**config.mk**
```make
export PLATFORM = asap7
export DESIGN_NAME = sigma_delta_dac_mc
export DESIGN_NICKNAME = d
export VERILOG_FILES = /design/src/rtl/sdm_pkg.sv /design/src/rtl/sdm_channel.sv /design/src/rtl/sigma_delta_dac_mc.sv
export SDC_FILE = /design/constraint.sdc
export NUM_CORES = 1
export LEC_CHECK = 0
export ABC_AREA = 0
export BUFFER_PORTS_ARGS = -buffer_cell BUFx4_ASAP7_75t_R
export CAP_MARGIN = 15
export CORE_UTILIZATION = 60
export CORNER = BC
export CTS_CLUSTER_DIAMETER = 8
export CTS_CLUSTER_SIZE = 24
export DETAILED_ROUTE_END_ITERATION = 8
export PLACE_DENSITY_LB_ADDON = 0.25
export SYNTH_ARGS = -nofsm -noshare
export SYNTH_HDL_FRONTEND = slang
export SYNTH_SLANG_ARGS = --single-unit
```
**constraint.sdc**
```tcl
# times in ps, capacitances in fF
create_clock -name clk -period 1370 [get_ports clk]
set_input_delay 68.5 -clock clk [delete_from_list [all_inputs] [get_ports clk]]
set_output_delay 68.5 -clock clk [all_outputs]
set_load 5 [all_outputs]
```
**src/rtl/sdm_pkg.sv**
```systemverilog
// Shared definitions for the multi-channel sigma-delta DAC: mode encodings
// and width helpers used to size the integrators and the tick counter.
package sdm_pkg;

  localparam logic MODE_ORDER1 = 1'b0;
  localparam logic MODE_ORDER2 = 1'b1;

  // Stored width of the second-order integrators.
  function automatic int unsigned integ_width(input int unsigned width,
                                              input int unsigned guard);
    return width + guard;
  endfunction

  // Arithmetic width for integrator updates: two spare bits so the sum of an
  // integrator and two WIDTH-bit terms can never wrap before saturation.
  function automatic int unsigned integ_calc_width(input int unsigned width,
                                                   input int unsigned guard);
    return width + guard + 2;
  endfunction

  function automatic int unsigned tick_cnt_width(input int unsigned div);
    return (div > 1) ? $clog2(div) : 1;
  endfunction

endpackage

```
**src/rtl/sdm_channel.sv**
```systemverilog
// One sigma-delta modulator channel: first-order accumulator/carry or
// second-order saturating double integrator, stepped on each shared tick.
module sdm_channel
  import sdm_pkg::*;
#(
  parameter int WIDTH = 16,
  parameter int GUARD = 4
) (
  input  logic             clk,
  input  logic             reset,
  input  logic             en,
  input  logic             tick,
  input  logic             mode,
  input  logic [WIDTH-1:0] sample,
  output logic             dout
);

  localparam int IW = int'(integ_width(WIDTH, GUARD));
  localparam int SW = int'(integ_calc_width(WIDTH, GUARD));

  localparam logic signed [SW-1:0] HALF   = SW'(longint'(1) <<< (WIDTH - 1));
  localparam logic signed [SW-1:0] SAT_HI = SW'((longint'(1) <<< (IW - 1)) - longint'(1));
  localparam logic signed [SW-1:0] SAT_LO = -SAT_HI;

  logic [WIDTH-1:0]     acc_q, acc_d;
  logic signed [IW-1:0] i1_q, i1_d;
  logic signed [IW-1:0] i2_q, i2_d;
  logic                 dout_q, dout_d;

  logic [WIDTH:0]       sum1;
  logic signed [SW-1:0] x_ext;
  logic signed [SW-1:0] y;
  logic signed [SW-1:0] i1_sum;
  logic signed [SW-1:0] i2_sum;
  logic signed [IW-1:0] i1_new;
  logic signed [IW-1:0] i2_new;

  function automatic logic signed [IW-1:0] clamp(input logic signed [SW-1:0] v);
    if (v > SAT_HI) return IW'(SAT_HI);
    if (v < SAT_LO) return IW'(SAT_LO);
    return IW'(v);
  endfunction

  always_comb begin
    acc_d  = acc_q;
    i1_d   = i1_q;
    i2_d   = i2_q;
    dout_d = dout_q;

    // Offset-binary conversion is just an MSB flip of the two's-complement sample.
    sum1   = {1'b0, acc_q} + {1'b0, ~sample[WIDTH-1], sample[WIDTH-2:0]};

    x_ext  = SW'($signed(sample));
    y      = dout_q ? HALF : -HALF;
    i1_sum = SW'(i1_q) + x_ext - y;
    i1_new = clamp(i1_sum);
    i2_sum = SW'(i2_q) + SW'(i1_new) - y;
    i2_new = clamp(i2_sum);

    if (!en) begin
      acc_d  = '0;
      i1_d   = '0;
      i2_d   = '0;
      dout_d = 1'b0;
    end else if (tick) begin
      if (mode == MODE_ORDER2) begin
        i1_d   = i1_new;
        i2_d   = i2_new;
        dout_d = ~i2_new[IW-1];
      end else begin
        acc_d  = sum1[WIDTH-1:0];
        dout_d = sum1[WIDTH];
      end
    end
  end

  always_ff @(posedge clk) begin
    if (reset) begin
      acc_q  <= '0;
      i1_q   <= '0;
      i2_q   <= '0;
      dout_q <= 1'b0;
    end else begin
      acc_q  <= acc_d;
      i1_q   <= i1_d;
      i2_q   <= i2_d;
      dout_q <= dout_d;
    end
  end

  assign dout = dout_q;

endmodule

```
**src/rtl/sigma_delta_dac_mc.sv**
```systemverilog
// Multi-channel sigma-delta DAC: tick divider, pending/active frame double
// buffer with valid/ready intake, and one sdm_channel per channel.
module sigma_delta_dac_mc
  import sdm_pkg::*;
#(
  parameter int CHANNELS = 2,
  parameter int WIDTH    = 16,
  parameter int GUARD    = 4,
  parameter int DIV      = 1
) (
  input  logic                      clk,
  input  logic                      reset,
  input  logic                      en,
  input  logic                      order2,
  input  logic                      din_valid,
  output logic                      din_ready,
  input  logic [CHANNELS*WIDTH-1:0] din,
  output logic [CHANNELS-1:0]       dout,
  output logic                      tick_o
);

  localparam int FW = CHANNELS * WIDTH;
  localparam int CW = int'(tick_cnt_width(DIV));
  localparam logic [CW-1:0] CNT_LAST = CW'(DIV - 1);

  logic [CW-1:0] cnt_q, cnt_d;
  logic [FW-1:0] pending_q, pending_d;
  logic          pending_full_q, pending_full_d;
  logic [FW-1:0] active_q, active_d;
  logic          mode_q, mode_d;
  logic          tick_o_q, tick_o_d;

  logic tick;
  logic accept;
  logic transfer;

  always_comb begin
    tick     = en && (cnt_q == CNT_LAST);
    accept   = din_valid && !pending_full_q;
    transfer = tick && pending_full_q;

    cnt_d          = (!en || tick) ? '0 : cnt_q + CW'(1);
    pending_d      = accept ? din : pending_q;
    pending_full_d = accept || (pending_full_q && !transfer);
    active_d       = transfer ? pending_q : active_q;
    mode_d         = en ? mode_q : order2;
    tick_o_d       = tick;
  end

  always_ff @(posedge clk) begin
    if (reset) begin
      cnt_q          <= '0;
      pending_q      <= '0;
      pending_full_q <= 1'b0;
      active_q       <= '0;
      mode_q         <= order2;
      tick_o_q       <= 1'b0;
    end else begin
      cnt_q          <= cnt_d;
      pending_q      <= pending_d;
      pending_full_q <= pending_full_d;
      active_q       <= active_d;
      mode_q         <= mode_d;
      tick_o_q       <= tick_o_d;
    end
  end

  assign din_ready = ~pending_full_q;
  assign tick_o    = tick_o_q;

  // Channels see active_d so a frame transferred on a tick is modulated on that same edge.
  for (genvar c = 0; c < CHANNELS; c++) begin : g_ch
    sdm_channel #(
      .WIDTH (WIDTH),
      .GUARD (GUARD)
    ) u_ch (
      .clk    (clk),
      .reset  (reset),
      .en     (en),
      .tick   (tick),
      .mode   (mode_q),
      .sample (active_d[c*WIDTH +: WIDTH]),
      .dout   (dout[c])
    );
  end

endmodule

```
# == Word level (Yosys, flattened, before mapping) ==
# Cells that the tools add are included.
# Widths: inputs -> output; s select.
# classes
add_sub_neg,11
n_reduce_logical,13
n_eq_ne,1
bitwise,8
n_mux,35
magnitude_cmp,8
# ops
op,n
$mux 20,16
$gt 22x20->1 const B,4
$lt 22x20->1 const B,4
$sub 22x22->22,4
$mux 22,2
$add 20x16->21,2
$add 20x20->21,2
$add 16x16->17,2
$mux 32,1
$mux 1,16
$not 1->1,8
$logic_and 1x1->1,4
$reduce_and 2->1,2
$reduce_or 2->1,2
$logic_not 1->1,3
$logic_or 1x1->1,2
$ne 2x2->1 const B,1
$add 1x1->1 const B,1
# totals
out_inout_bits,4
regBits,182
wordCells,90
in_bits,37

# == Logic depth before layout (Yosys ltp) ==
# Gate-level depths: netlist of run 1.
# logic_depth
depth_word,20
ltp_mapped,49
depth_no_buf,43

# == Modules after synthesis ==
# From an unflattened synthesis of run 1, not the netlist that was laid out.
# unflattened
hier_cells,2105
area_unflattened_um2,268.330
# by_module_without_submodules
mod,seq_area_each_um2,n_inst,cells_per_inst,area_per_inst_um2
sdm_channel,16.621,2,918,112.820
sigma_delta_dac_mc,19.829,1,269,42.690

# == Worst setup path after synthesis of run 1 ==
# Ideal clock, no wire load.
# synth_timing
kind,input -> register
startpoint,input port en
endpoint,register g_ch[1].u_ch.i2_q[0]
path_buffers,6
stages,49
setup_time_ps,15.2
required_ps,1354.8
setup_slack_ps,189.3
arrival_ps,1165.5
cell_sequence,BUFx6f -> NAND2x2 -> BUFx2 -> OAI21x1 -> NAND2x1 -> INVx1 -> FAx1 -> OA211x2 -> OR3x1 -> AND3x1 -> OA211x2 -> OA31x2 -> OA211x2 -> XNOR2x2 -> INVx1 -> FAx1 -> FAx1 -> AND4x1 -> [13 not listed] -> AO31x2 -> AO21x1 -> AO21x1 -> XOR2x2 -> FAx1 -> FAx1 -> OA21x2 -> AO21x1 -> FAx1 -> AND4x1 -> AND5x1 -> AND4x1 -> AND5x1 -> OA211x2 -> BUFx2 -> BUFx3 -> OR2x2 -> OA211x2
# synth_between
elab_chain_cells,17
elab_cells_between_ends,26
classes_between,add/sub: 4; order compare: 4; mux: 13; bitwise: 1; reduce/logical: 4
# synth_lines
item,line_no,source
"start, declared",sigma_delta_dac_mc.sv:13,"input logic en,"
$logic_and 1x1->1 (*),sigma_delta_dac_mc.sv:38,tick = en && (cnt_q == CNT_LAST);
$logic_and 1x1->1 (*),sigma_delta_dac_mc.sv:40,transfer = tick && pending_full_q;
$mux 32 (*),sigma_delta_dac_mc.sv:45,active_d = transfer ? pending_q : active_q;
net active_d[17],sigma_delta_dac_mc.sv:29,"logic [FW-1:0] active_q, active_d;"
$add 20x16->21 (*),sdm_channel.sv:55,i1_sum = SW'(i1_q) + x_ext - y;
$sub 22x22->22 (*),sdm_channel.sv:55,
$lt 22x20->1,sdm_channel.sv:40,if (v < SAT_LO) return IW'(SAT_LO);
$mux 1 (2 in a row),sdm_channel.sv:40,
$mux 20,sdm_channel.sv:41,return IW'(v);
$mux 20 (*),sdm_channel.sv:40,
net g_ch[1].u_ch.i1_new[1],sdm_channel.sv:35,logic signed [IW-1:0] i1_new;
$add 20x20->21 (*),sdm_channel.sv:57,i2_sum = SW'(i2_q) + SW'(i1_new) - y;
$sub 22x22->22 (*),sdm_channel.sv:57,
$lt 22x20->1,sdm_channel.sv:40,
$mux 1 (2 in a row),sdm_channel.sv:40,
$mux 20,sdm_channel.sv:41,
$mux 20 (*),sdm_channel.sv:40,
"end signal, assigned",sdm_channel.sv:86,i2_q <= i2_d;
"end, declared",sdm_channel.sv:27,"logic signed [IW-1:0] i2_q, i2_d;"
# The timed path passes the listed nets; every way through them passes the cells marked *. The select of a mux whose other input is x is not followed.
# A chain may end at the register's enable or synchronous reset.

# == Final worst setup path of run 1 ==
# layout_timing
startpoint,register cnt_q
endpoint,register g_ch[1].u_ch.i2_q[7]
# layout_between
elab_chain_cells,18
elab_cells_between_ends,25
classes_between,add/sub: 4; order compare: 4; mux: 13; bitwise: 1; reduce/logical: 3
# layout_lines
item,line_no,source
"start, declared",sigma_delta_dac_mc.sv:26,"logic [CW-1:0] cnt_q, cnt_d;"
"start signal, assigned",sigma_delta_dac_mc.sv:59,cnt_q <= cnt_d;
$not 1->1 (*),sigma_delta_dac_mc.sv:38,
$logic_and 1x1->1 (*),sigma_delta_dac_mc.sv:38,
$logic_and 1x1->1 (*),sigma_delta_dac_mc.sv:40,
$mux 32 (*),sigma_delta_dac_mc.sv:45,
$add 20x16->21 (*),sdm_channel.sv:55,
$sub 22x22->22 (*),sdm_channel.sv:55,
$lt 22x20->1,sdm_channel.sv:40,
$mux 1 (2 in a row),sdm_channel.sv:40,
$mux 20,sdm_channel.sv:41,
$mux 20 (*),sdm_channel.sv:40,
net g_ch[1].u_ch.i1_new[1],sdm_channel.sv:35,
$add 20x20->21 (*),sdm_channel.sv:57,
$sub 22x22->22 (*),sdm_channel.sv:57,
$lt 22x20->1,sdm_channel.sv:40,
$mux 1 (2 in a row),sdm_channel.sv:40,
$mux 20,sdm_channel.sv:41,
$mux 20 (*),sdm_channel.sv:40,
# Marks and branches as above.

==> results.py, run 1 <==
metrics = {
    "routing": {
        "drc": 0,
        "wl_m3_um": 2403,
        "via_per_inst": 8.901,
        "drtAntennaViolNets": 0,
        "wire_per_inst_um": 2.508,
        "wl_m4_um": 552,
        "wl_m2_um": 2171,
        "drt_iter0_drc": 516,
        "drtPass1Iterations": 4,
        "vias": 18360,
        "wl_um": 5174,
    },
    "placement": {
        "pre_cts_ws_ps": 98.10,
        "dpl-instance-area_um2": 242.0,
        "post-dp-hpwl_um": 3854,
        "finalWeightedCongestion": 0.6019,
        "port_buffers": 40,
    },
    "synth": {
        "synth_compound_area_share_pct": 29.47,
        "yosysWarnings": 1,
        "synth_comb_area_leader": "compound AO/OA/AOI/OAI gates",
        "synth-seq-area-share_pct": 21.80,
        "avgSynthCellArea_um2": 0.1237,
        "synthDistinctLibCells": 51,
        "synth_seq_cells": 182,
        "syn_inst": 1969,
        "synthFlopType": "DFFHQNx1",
        "synth_xor_area_share_pct": 9.689,
        "async_flop_share_pct": 0,
        "netlist_area_um2": 243.5,
        "synth-adder-area-share_pct": 6.953,
        "synthSimpleGateAreaFrac_pct": 24.97,
        "synth_nets": 2033,
    },
    "clock_tree": {
        "tritoncts": "done",
        "cts.sinks": 182,
        "cts_setup_buffers": 0,
        "cts-hold-fix-buffers": 0,
        "path_clk_slew_ps": 14,
        "cts_resized": 0,
        "cts_buffers": 17,
        "clk_latency_ps": 72,
        "cts-htree-levels": 4,
        "root_buffer": "BUFx4",
        "clock_path_buffers": 2,
    },
    "power_and_ir_drop": {
        "totalPowerFinal_uw": 676.7,
        "p_leak_nw": 171.1,
        "pwr_density_cell_nw_per_um2": 2707,
        "p_sw_share_pct": 34.64,
        "p_int_uw": 442.1,
        "comb_power_share_pct": 35.9,
        "clkPwrFrac_pct": 31.3,
        "p_switching_uw": 234.4,
        "irDropWorstVdd_mv": 0.9985,
        "p_seq_share_pct": 32.8,
    },
    "finish": {
        "areaGrowthSynthToFinish_pct": 2.677,
        "fillers": 2054,
        "multi_input_area_um2": 173.2,
        "n_antenna_cell": 0,
        "drive_gt1_share_pct": 36.61,
        "ff_latch_area_um2": 53.09,
        "nets": 1966,
        "design_area_um2": 250.0,
    },
    "timing": {
        "fmax_mhz": 805.1,
        "rsz0062_at_grt": "false",
        "fin_skew_ps": 11.56,
        "hold_viol_final": 0,
        "slew_headroom_pct": 31.94,
        "setup_viol": 0,
        "worst_hold_slack_ps": 19.25,
        "tightest_slew_ps": 217.8,
        "drv_slew": 0,
        "worst_slack_ps": 127.9,
        "post-route-period-util_pct": 90.67,
        "timing.setup.tns_ps": 0,
        "layout_min_cycle_time_ps": 1242,
    },
    "die": {
        "start_util_pct": 60.66,
        "core_um2": 401.4,
        "ios": 41,
        "die_h_um": 22.14,
        "die_width_um": 22.14,
        "die-area_um2": 490.4,
        "fp-row-count": 74,
    },
    "run_status": {
        "run_status": "completed",
    },
    "worst_setup_path": {
        "cp.required_ps": 1424,
        "critPathLaunchType": "flop",
        "path_class": "flop to flop",
        "crit_path_max_incr_delay_ps": 74,
        "critical_path.slowest_cell": "FAx1",
        "r2r-start": "cnt_q",
        "worst-path-max-fanout": 57,
        "cp_common_cell": "FAx1",
        "critPathArrivalTime_ps": 1296,
        "end_kind": "flop",
        "worstSetupStartpoint": "cnt_q",
    },
    "min_path": {
        "hp-class": "primary input to flop",
        "worstHoldStart": "order2",
    },
    "global_route": {
        "grt_pass1_wl_um": 8147,
        "gr-total-overflow": 0,
        "grt.total_usage_pct": 12.81,
        "grt_pass1_vias": 16130,
        "grt_max_degree": 77,
    },
    "run": {
        "max_cap_viol_count": 0,
    },
}
## area by class of cell
type                            count  area share [%]
Clock inverter                     10           1.056
Timing Repair Buffer               50           1.983
Sequential cell                   182           21.24
Tap cell                          148           1.726
Tie cell                            1         0.01750
Multi-Input combinational cell   1505           69.27
Inverter                          145           2.572
Clock buffer                       22           2.140
## cell usage after synthesis, types with 11 or more instances
master | number | area (µm²)
AO221x1 | 21 | 3.062
INVx1 | 142 | 6.211
NOR2x1 | 72 | 6.299
NOR3x1 | 11 | 1.764
AO21x1 | 138 | 12.07
OA31x2 | 11 | 2.406
MAJx2 | 87 | 11.42
AND4x1 | 57 | 5.817
BUFx2 | 115 | 8.384
OAI21x1 | 52 | 6.065
OA21x2 | 85 | 8.675
XOR2x2 | 23 | 3.689
AO32x1 | 19 | 2.216
OR5x1 | 13 | 1.516
AND3x1 | 75 | 6.561
AO22x1 | 15 | 1.968
XNOR2x2 | 123 | 19.73
DFFHQNx1 | 182 | 53.07
AOI211x1 | 23 | 4.024
AOI21x1 | 40 | 4.666
OA211x2 | 132 | 15.40
AOI221x1 | 17 | 3.470
OR4x1 | 50 | 5.103
AND5x1 | 17 | 1.983
NAND2x1 | 142 | 12.42
FAx1 | 27 | 5.511
OR3x1 | 86 | 7.523
OR2x2 | 46 | 4.024
AND2x2 | 70 | 6.124
## registers in the layout, summed over array words and instances (netlist names)
register	flops
cnt_q	1
pending_q	32
active_q	32
pending_full_q	1
g_ch.u_ch.i1_q	40
mode_q	1
tick_o	1
g_ch.u_ch.dout	2
g_ch.u_ch.i2_q	40
g_ch.u_ch.acc_q	32
## path summary, 6_finish.rpt
kind	cells past startpoint	slack [ps]	endpoint
hold / removal	2	19	mode_q
hold reg to reg	1	43	g_ch[1].u_ch.i2_q[5]
setup reg to reg	38	128	g_ch[1].u_ch.i2_q[7]
setup / recovery	38	128	g_ch[1].u_ch.i2_q[7]
## cells in the final DEF (no fill, tap or decap), drive strengths merged, types with 27 or more instances in the layout
master / instances
AND2: 73
OR2: 46
OA21: 85
AND4: 57
OAI21: 52
AOI21: 40
FA: 27
INV: 148
OR4: 50
DFFHQN: 182
XNOR2: 124
NOR2: 72
OA211: 132
NAND2: 143
AND3: 75
OR3: 87
AO21: 139
BUF: 72
MAJ: 87
## per-layer routing
| metal | vias to the layer above | share of wire, % | track usage [%] |
|---|---|---|---|
| M1 | 6953 | - | - |
| M2 | 10200 | 42 | 33.49 |
| M3 | 1164 | 46 | 24.03 |
| M4 | 45 | 11 | 3.131 |
| M5 | 0 | 0.89 | 1.939 |
| M6 | 0 | 0 | 0 |
| M7 | - | 0 | 0 |
## metrics by stage
step / util (%) / cells
after floorplan: - / 1969
after global placement: 60.30 / 2031
after CTS: 62.29 / 2063
after detailed placement: 60.30 / 2031
final: 62.29 / 2063
after global routing: 62.29 / 2063
## worst max-delay path, delay by kind of cell (launching register included)
kind / cells / cell delay (ps)
DFF: 1 / 49
AOI/OAI and AO/OA: 17 / 441
and+or+nand+nor: 9 / 301
buffers and inverters: 4 / 77
xor gates and xnor gates: 2 / 53
adders and majority gates: 6 / 274
## power groups by stage
stage          registers [mW]  clock network (mW)  logic [mW]
2_1_floorplan           0.225                   0       0.225
3_3_place_gp            0.228                   0       0.239
3_5_place_dp            0.228                   0       0.241
4_1_cts                 0.222               0.213       0.242
5_1_grt                 0.222               0.219       0.252
6_report                0.222               0.212       0.243
## cell families (layout without fill, tap and decap cells)
family,Yosys count,count (layout)
other,1,1
AND/OR/NAND/NOR,650,650
flip-flops,182,182
buffers and inverters,281,227
XOR/XNOR,147,147
adder cells (fa/ha/maj),114,114
AO/OA/AOI/OAI,594,594
No activity file was read; power rests on OpenSTA's default activity.
==> inputs of run 2 (changes only) <==
--- a/config.mk
+++ b/config.mk
@@ -8,8 +8,9 @@
 export ABC_AREA = 0
 export BUFFER_PORTS_ARGS = -buffer_cell BUFx4_ASAP7_75t_R
 export CAP_MARGIN = 15
-export CORE_UTILIZATION = 60
+export CORE_UTILIZATION = 64
 export CORNER = BC
+export CTS_BUF_LIST = BUFx8_ASAP7_75t_R BUFx16f_ASAP7_75t_R
 export CTS_CLUSTER_DIAMETER = 8
 export CTS_CLUSTER_SIZE = 24
 export DETAILED_ROUTE_END_ITERATION = 8
==> run 2 against run 1 <==
Against the previous run:
- largest cell class unchanged
- first-iteration DRC count fell by 5.6%
- largest power group unchanged
- sequential cell count did not move
- non-clock buffer count did not move
- via count grew 1.1%
- highest routed layer unchanged
==> results.py, run 2 (same netlist as run 1, synthesis figures left out) <==
metrics = {
    "run_status": {
        "run_status": "completed",
    },
    "min_path": {
        "worstHoldPathCells": 2,
        "worstHoldStart": "order2",
        "hp-class": "primary input to flop",
        "min_to": "mode_q",
    },
    "worst_setup_path": {
        "critPathArrivalTime_ps": 1299,
        "path_class": "flop to flop",
        "cp_common_cell": "FAx1",
        "crit_path_max_incr_delay_ps": 73,
        "end_kind": "flop",
        "worst-path-max-fanout": 45,
        "cp.required_ps": 1416,
        "critical_path.slowest_cell": "FAx1",
        "critPathLaunchType": "flop",
        "r2r_end": "g_ch[1].u_ch.i2_q[12]",
        "r2r-start": "cnt_q",
        "worst-r2r-cell-count": 42,
        "r2r_slack_ps": 117,
    },
    "routing": {
        "vias": 18570,
        "wl_m4_um": 603,
        "drtAntennaViolNets": 0,
        "drt_iter0_drc": 487,
        "wl_m3_um": 2438,
        "drtPass1Iterations": 5,
        "wl_um": 5186,
        "wire_per_inst_um": 2.521,
        "drc": 0,
        "wl_m2_um": 2095,
        "via_per_inst": 9.030,
    },
    "clock_tree": {
        "clock_path_buffers": 2,
        "clk_latency_ps": 66,
        "cts_setup_buffers": 0,
        "root_buffer": "BUFx8",
        "cts_resized": 0,
        "path_clk_slew_ps": 13,
        "cts_buffers": 17,
        "tritoncts": "done",
        "cts-htree-levels": 4,
        "cts-hold-fix-buffers": 0,
        "cts.sinks": 182,
    },
    "global_route": {
        "grt_max_degree": 77,
        "gr-total-overflow": 0,
        "grt.total_usage_pct": 13.33,
        "grt_pass1_wl_um": 8088,
        "grt_pass1_vias": 16210,
    },
    "timing": {
        "worst_hold_slack_ps": 25.19,
        "setup_viol": 0,
        "drv_slew": 0,
        "fin_skew_ps": 8.505,
        "layout_min_cycle_time_ps": 1253,
        "tightest_slew_ps": 211.3,
        "rsz0062_at_grt": "false",
        "post-route-period-util_pct": 91.49,
        "worst_slack_ps": 116.6,
        "timing.setup.tns_ps": 0,
        "fmax_mhz": 797.8,
        "hold_viol_final": 0,
        "slew_headroom_pct": 33.98,
    },
    "finish": {
        "final_common_cell": "DFFHQNx1",
        "layout_common_cells": "181 x DFFHQNx1, 141 x INVx1, 140 x NAND2x1, 138 x AO21x1, 132 x OA211x2",
        "fin_util_pct": 67.29,
        "fillers": 1900,
        "multi_input_area_um2": 173.2,
        "ff_latch_area_um2": 53.09,
        "top_regs": "g_ch.u_ch.i1_q x40, g_ch.u_ch.i2_q x40",
        "drive_gt1_share_pct": 36.61,
        "n_antenna_cell": 0,
        "areaGrowthSynthToFinish_pct": 3.000,
        "nets": 1966,
    },
    "power_and_ir_drop": {
        "irDropWorstVdd_mv": 2.017,
        "pwr_density_cell_nw_per_um2": 2802,
        "totalPowerFinal_uw": 702.7,
        "p_leak_nw": 172.3,
    },
    "placement": {
        "post-dp-hpwl_um": 3840,
        "pre_cts_ws_ps": 92.22,
        "finalWeightedCongestion": 0.6135,
        "port_buffers": 40,
    },
    "die": {
        "die_width_um": 21.50,
        "core_um2": 372.7,
        "ios": 41,
        "fp-row-count": 71,
        "die-area_um2": 462.4,
        "start_util_pct": 65.33,
        "die_h_um": 21.50,
    },
    "run": {
        "max_cap_viol_count": 0,
    },
}
-- run 2: changes by cell type in the layout (fill, tap and decap cells not counted), moves of 2 or more --
cell | previous run | this run
BUFx24 | 4 | 0
BUFx6f | 0 | 2
CKINVDCx5p33 | 5 | 1
BUFx3 | 10 | 8
CKINVDCx8 | 1 | 3
BUFx10 | 16 | 0
BUFx16f | 0 | 17
BUFx8 | 0 | 2
-- run 2: cell type report --
| type | instances | area share [%] |
|---|---|---|
| Sequential cell | 182 | 21.17 |
| Clock inverter | 13 | 1.209 |
| Clock buffer | 19 | 2.314 |
| Timing Repair Buffer | 50 | 2.023 |
| Tie cell | 1 | 0.01744 |
| Multi-Input combinational cell | 1505 | 69.05 |
| Inverter | 145 | 2.564 |
| Tap cell | 142 | 1.651 |
-- run 2: report_power, final --
| part | internal, mW | leakage [nW] | switching [mW] | total (mW) |
|---|---|---|---|---|
| clock network | 0.132 | 7.33 | 0.105 | 0.237 |
| registers | 0.211 | 29.8 | 0.0113 | 0.222 |
| logic | 0.111 | 135 | 0.132 | 0.243 |
| total | 0.454 | 172 | 0.249 | 0.703 |
-- run 2: worst max-delay path, delay by kind of cell (launching register included) --
family	cells	cell delay, ps
AND/OR/NAND/NOR	12	376
buffers and inverters	5	53
adder cells (fa/ha/maj)	7	301
flip-flops	1	47
XOR/XNOR	2	52
AO/OA/AOI/OAI	16	388
-- run 2: per-stage QoR --
step	instance area, µm²	cells
2_1_floorplan	243.5	1969
3_3_place_gp	241.9	2025
3_5_place_dp	241.9	2025
4_1_cts	250.8	2057
5_1_grt	250.8	2057
6_report	250.8	2057
-- run 2: per-layer routing --
layer	share of wire, %	vias up	global-route usage, %
M4	12	70	3.490
M2	40	10280	34.40
M6	0	0	0
M7	0	-	0
M3	47	1273	25.46
M5	0.93	0	1.618
M1	-	6954	-
-- run 2: worst max path at each step --
stage          start                    end  slack, ps
2_1_floorplan     en   g_ch[1].u_ch.i2_q[0]        189
3_5_place_dp      en   g_ch[1].u_ch.i2_q[0]         92
3_3_place_gp      en   g_ch[1].u_ch.i2_q[0]        117
5_1_grt        cnt_q  g_ch[1].u_ch.i2_q[12]         86
4_1_cts        cnt_q  g_ch[1].u_ch.i2_q[12]        131
6_report       cnt_q  g_ch[1].u_ch.i2_q[12]        117
==> inputs of run 3 (changes only) <==
==> constraint.sdc (replaced) <==
# times in ps, capacitances in fF
create_clock -name clk -period 1270 [get_ports clk]
set_input_delay 63.5 -clock clk [delete_from_list [all_inputs] [get_ports clk]]
set_output_delay 63.5 -clock clk [all_outputs]
set_load 5 [all_outputs]
==> run 3 against run 2 <==
Against the previous run:
- count of clock-buffer cells in the layout grew 1
- first-iteration DRC count is 22% lower
- core utilization up 0.094 points
- die area stayed put
- clock skew is 1.0 ps lower
- total power up 8.5%
- critical path type unchanged
- critical endpoint is now g_ch[0].u_ch.i2_q[1]
==> results.py, run 3 (same netlist as run 1, synthesis figures left out) <==
metrics = {
    "finish": {
        "areaGrowthSynthToFinish_pct": 3.144,
        "n_antenna_cell": 0,
        "top_regs": "g_ch.u_ch.i1_q x40, g_ch.u_ch.i2_q x40",
        "fillers": 1898,
        "ff_latch_area_um2": 53.09,
        "final_common_cell": "DFFHQNx1",
        "fin_util_pct": 67.39,
        "drive_gt1_share_pct": 36.84,
        "multi_input_area_um2": 173.2,
        "nets": 1973,
        "layout_common_cells": "181 x DFFHQNx1, 141 x INVx1, 140 x NAND2x1, 138 x AO21x1, 132 x OA211x2",
    },
    "global_route": {
        "gr-total-overflow": 0,
        "grt.total_usage_pct": 13.51,
        "grt_pass1_wl_um": 8195,
        "grt_pass1_vias": 16210,
        "grt_max_degree": 77,
    },
    "routing": {
        "vias": 18730,
        "wire_per_inst_um": 2.539,
        "drtPass1Iterations": 4,
        "drt_iter0_drc": 379,
        "wl_um": 5241,
        "drtAntennaViolNets": 0,
        "via_per_inst": 9.073,
        "drc": 0,
    },
    "timing": {
        "rsz0062_at_grt": "false",
        "tightest_slew_ps": 221.0,
        "layout_min_cycle_time_ps": 1205,
        "post-route-period-util_pct": 94.90,
        "drv_slew": 0,
        "hold_viol_final": 0,
        "fin_skew_ps": 7.495,
        "timing.setup.tns_ps": 0,
        "fmax_mhz": 829.7,
        "setup_viol": 0,
        "slew_headroom_pct": 30.93,
    },
    "min_path": {
        "worstHoldStart": "order2",
        "worstHoldPathCells": 2,
        "min_to": "mode_q",
        "hp-class": "primary input to flop",
    },
    "clock_tree": {
        "root_buffer": "BUFx8",
        "cts.sinks": 182,
        "cts_resized": 0,
        "cts_setup_buffers": 0,
        "clock_path_buffers": 2,
        "tritoncts": "done",
        "cts-htree-levels": 4,
        "clk_latency_ps": 64,
        "cts_buffers": 17,
        "path_clk_slew_ps": 16,
        "cts-hold-fix-buffers": 0,
    },
    "die": {
        "die_width_um": 21.50,
        "ios": 41,
        "die_h_um": 21.50,
        "start_util_pct": 65.33,
        "die-area_um2": 462.4,
        "fp-row-count": 71,
        "core_um2": 372.7,
    },
    "worst_setup_path": {
        "crit_path_max_incr_delay_ps": 83,
        "end_kind": "flop",
        "critPathArrivalTime_ps": 1260,
        "cp.required_ps": 1325,
        "worst-path-max-fanout": 34,
        "critPathTopFamily": "compound AO/OA/AOI/OAI gates",
        "r2r_slack_ps": 65,
        "worst-path-buf-inv": 2,
        "r2r_end": "g_ch[0].u_ch.i2_q[1]",
        "cp_common_cell": "FAx1",
        "worst-r2r-cell-count": 37,
        "critPathLaunchType": "flop",
        "critical_path.slowest_cell": "FAx1",
        "path_class": "flop to flop",
        "r2r-start": "cnt_q",
    },
    "power_and_ir_drop": {
        "irDropWorstVdd_mv": 1.629,
        "p_leak_nw": 173.2,
        "pwr_density_cell_nw_per_um2": 3037,
    },
    "placement": {
        "post-dp-hpwl_um": 3850,
        "finalWeightedCongestion": 0.5994,
        "port_buffers": 40,
    },
    "run_status": {
        "run_status": "completed",
    },
    "run": {
        "max_cap_viol_count": 0,
    },
}
[run 3: worst reg2reg max path, delay by kind of cell (launching register included)]
family / cells / stage delay, ps
compound gates: 15 / 412
xor+xnor: 1 / 24
fa+ha+maj: 9 / 381
buf+inv: 2 / 46
flops: 1 / 48
simple gates: 10 / 286
[run 3: how the worst max path moves through the flow]
stage                      from                    end  slack (ps)  cells past startpoint
after floorplan              en   g_ch[1].u_ch.i2_q[0]          94                     49
after detailed placement     en  g_ch[0].u_ch.i2_q[17]          41                     38
final                     cnt_q   g_ch[0].u_ch.i2_q[1]          65                     37
after global routing      cnt_q  g_ch[0].u_ch.i2_q[16]          20                     37
after global placement       en  g_ch[0].u_ch.i2_q[16]          61                     38
after CTS                 cnt_q  g_ch[0].u_ch.i2_q[16]          77                     37
[run 3: power breakdown]
| group | total [mW] | switching, mW | internal, mW |
|---|---|---|---|
| combinational | 0.265 | 0.144 | 0.121 |
| clock | 0.258 | 0.111 | 0.147 |
| sequential | 0.240 | 0.0123 | 0.228 |
| total | 0.763 | 0.267 | 0.496 |
[run 3: through the flow]
| step | worst slack, ps | hold slack (ps) | cell area (µm²) | cells | power [mW] |
|---|---|---|---|---|---|
| 3_3_place_gp | 61.02 | 41.89 | 242.6 | 2032 | 0.5046 |
| 5_1_grt | 19.75 | 19.03 | 251.1 | 2064 | 0.7791 |
| 2_1_floorplan | 94.32 | 39.80 | 243.5 | 1969 | 0.4857 |
| 4_1_cts | 76.93 | 19.99 | 251.1 | 2064 | 0.7608 |
| 6_report | 64.81 | 21.89 | 251.1 | 2064 | 0.7626 |
| 3_5_place_dp | 41.16 | 41.71 | 242.6 | 2032 | 0.5074 |
[run 3: final cells by class]
cell class,count,share of cell area [%]
multi-input combinational,1505,68.96
sequential,182,21.14
inverter,145,2.560
clock buffer,20,2.438
timing repair buffer,57,2.288
tap,142,1.649
clock inverter,12,0.9522
tie,1,0.01742
[run 3: metal layers]
metal  track usage [%]  wire [µm]  vias up
M1                   -          -     6966
M2               35.03       2114    10340
M3               26.02       2483     1345
M4               3.228        599       69
M5               1.443         44        2
M6                   0          0        0
M7                   0          0        -
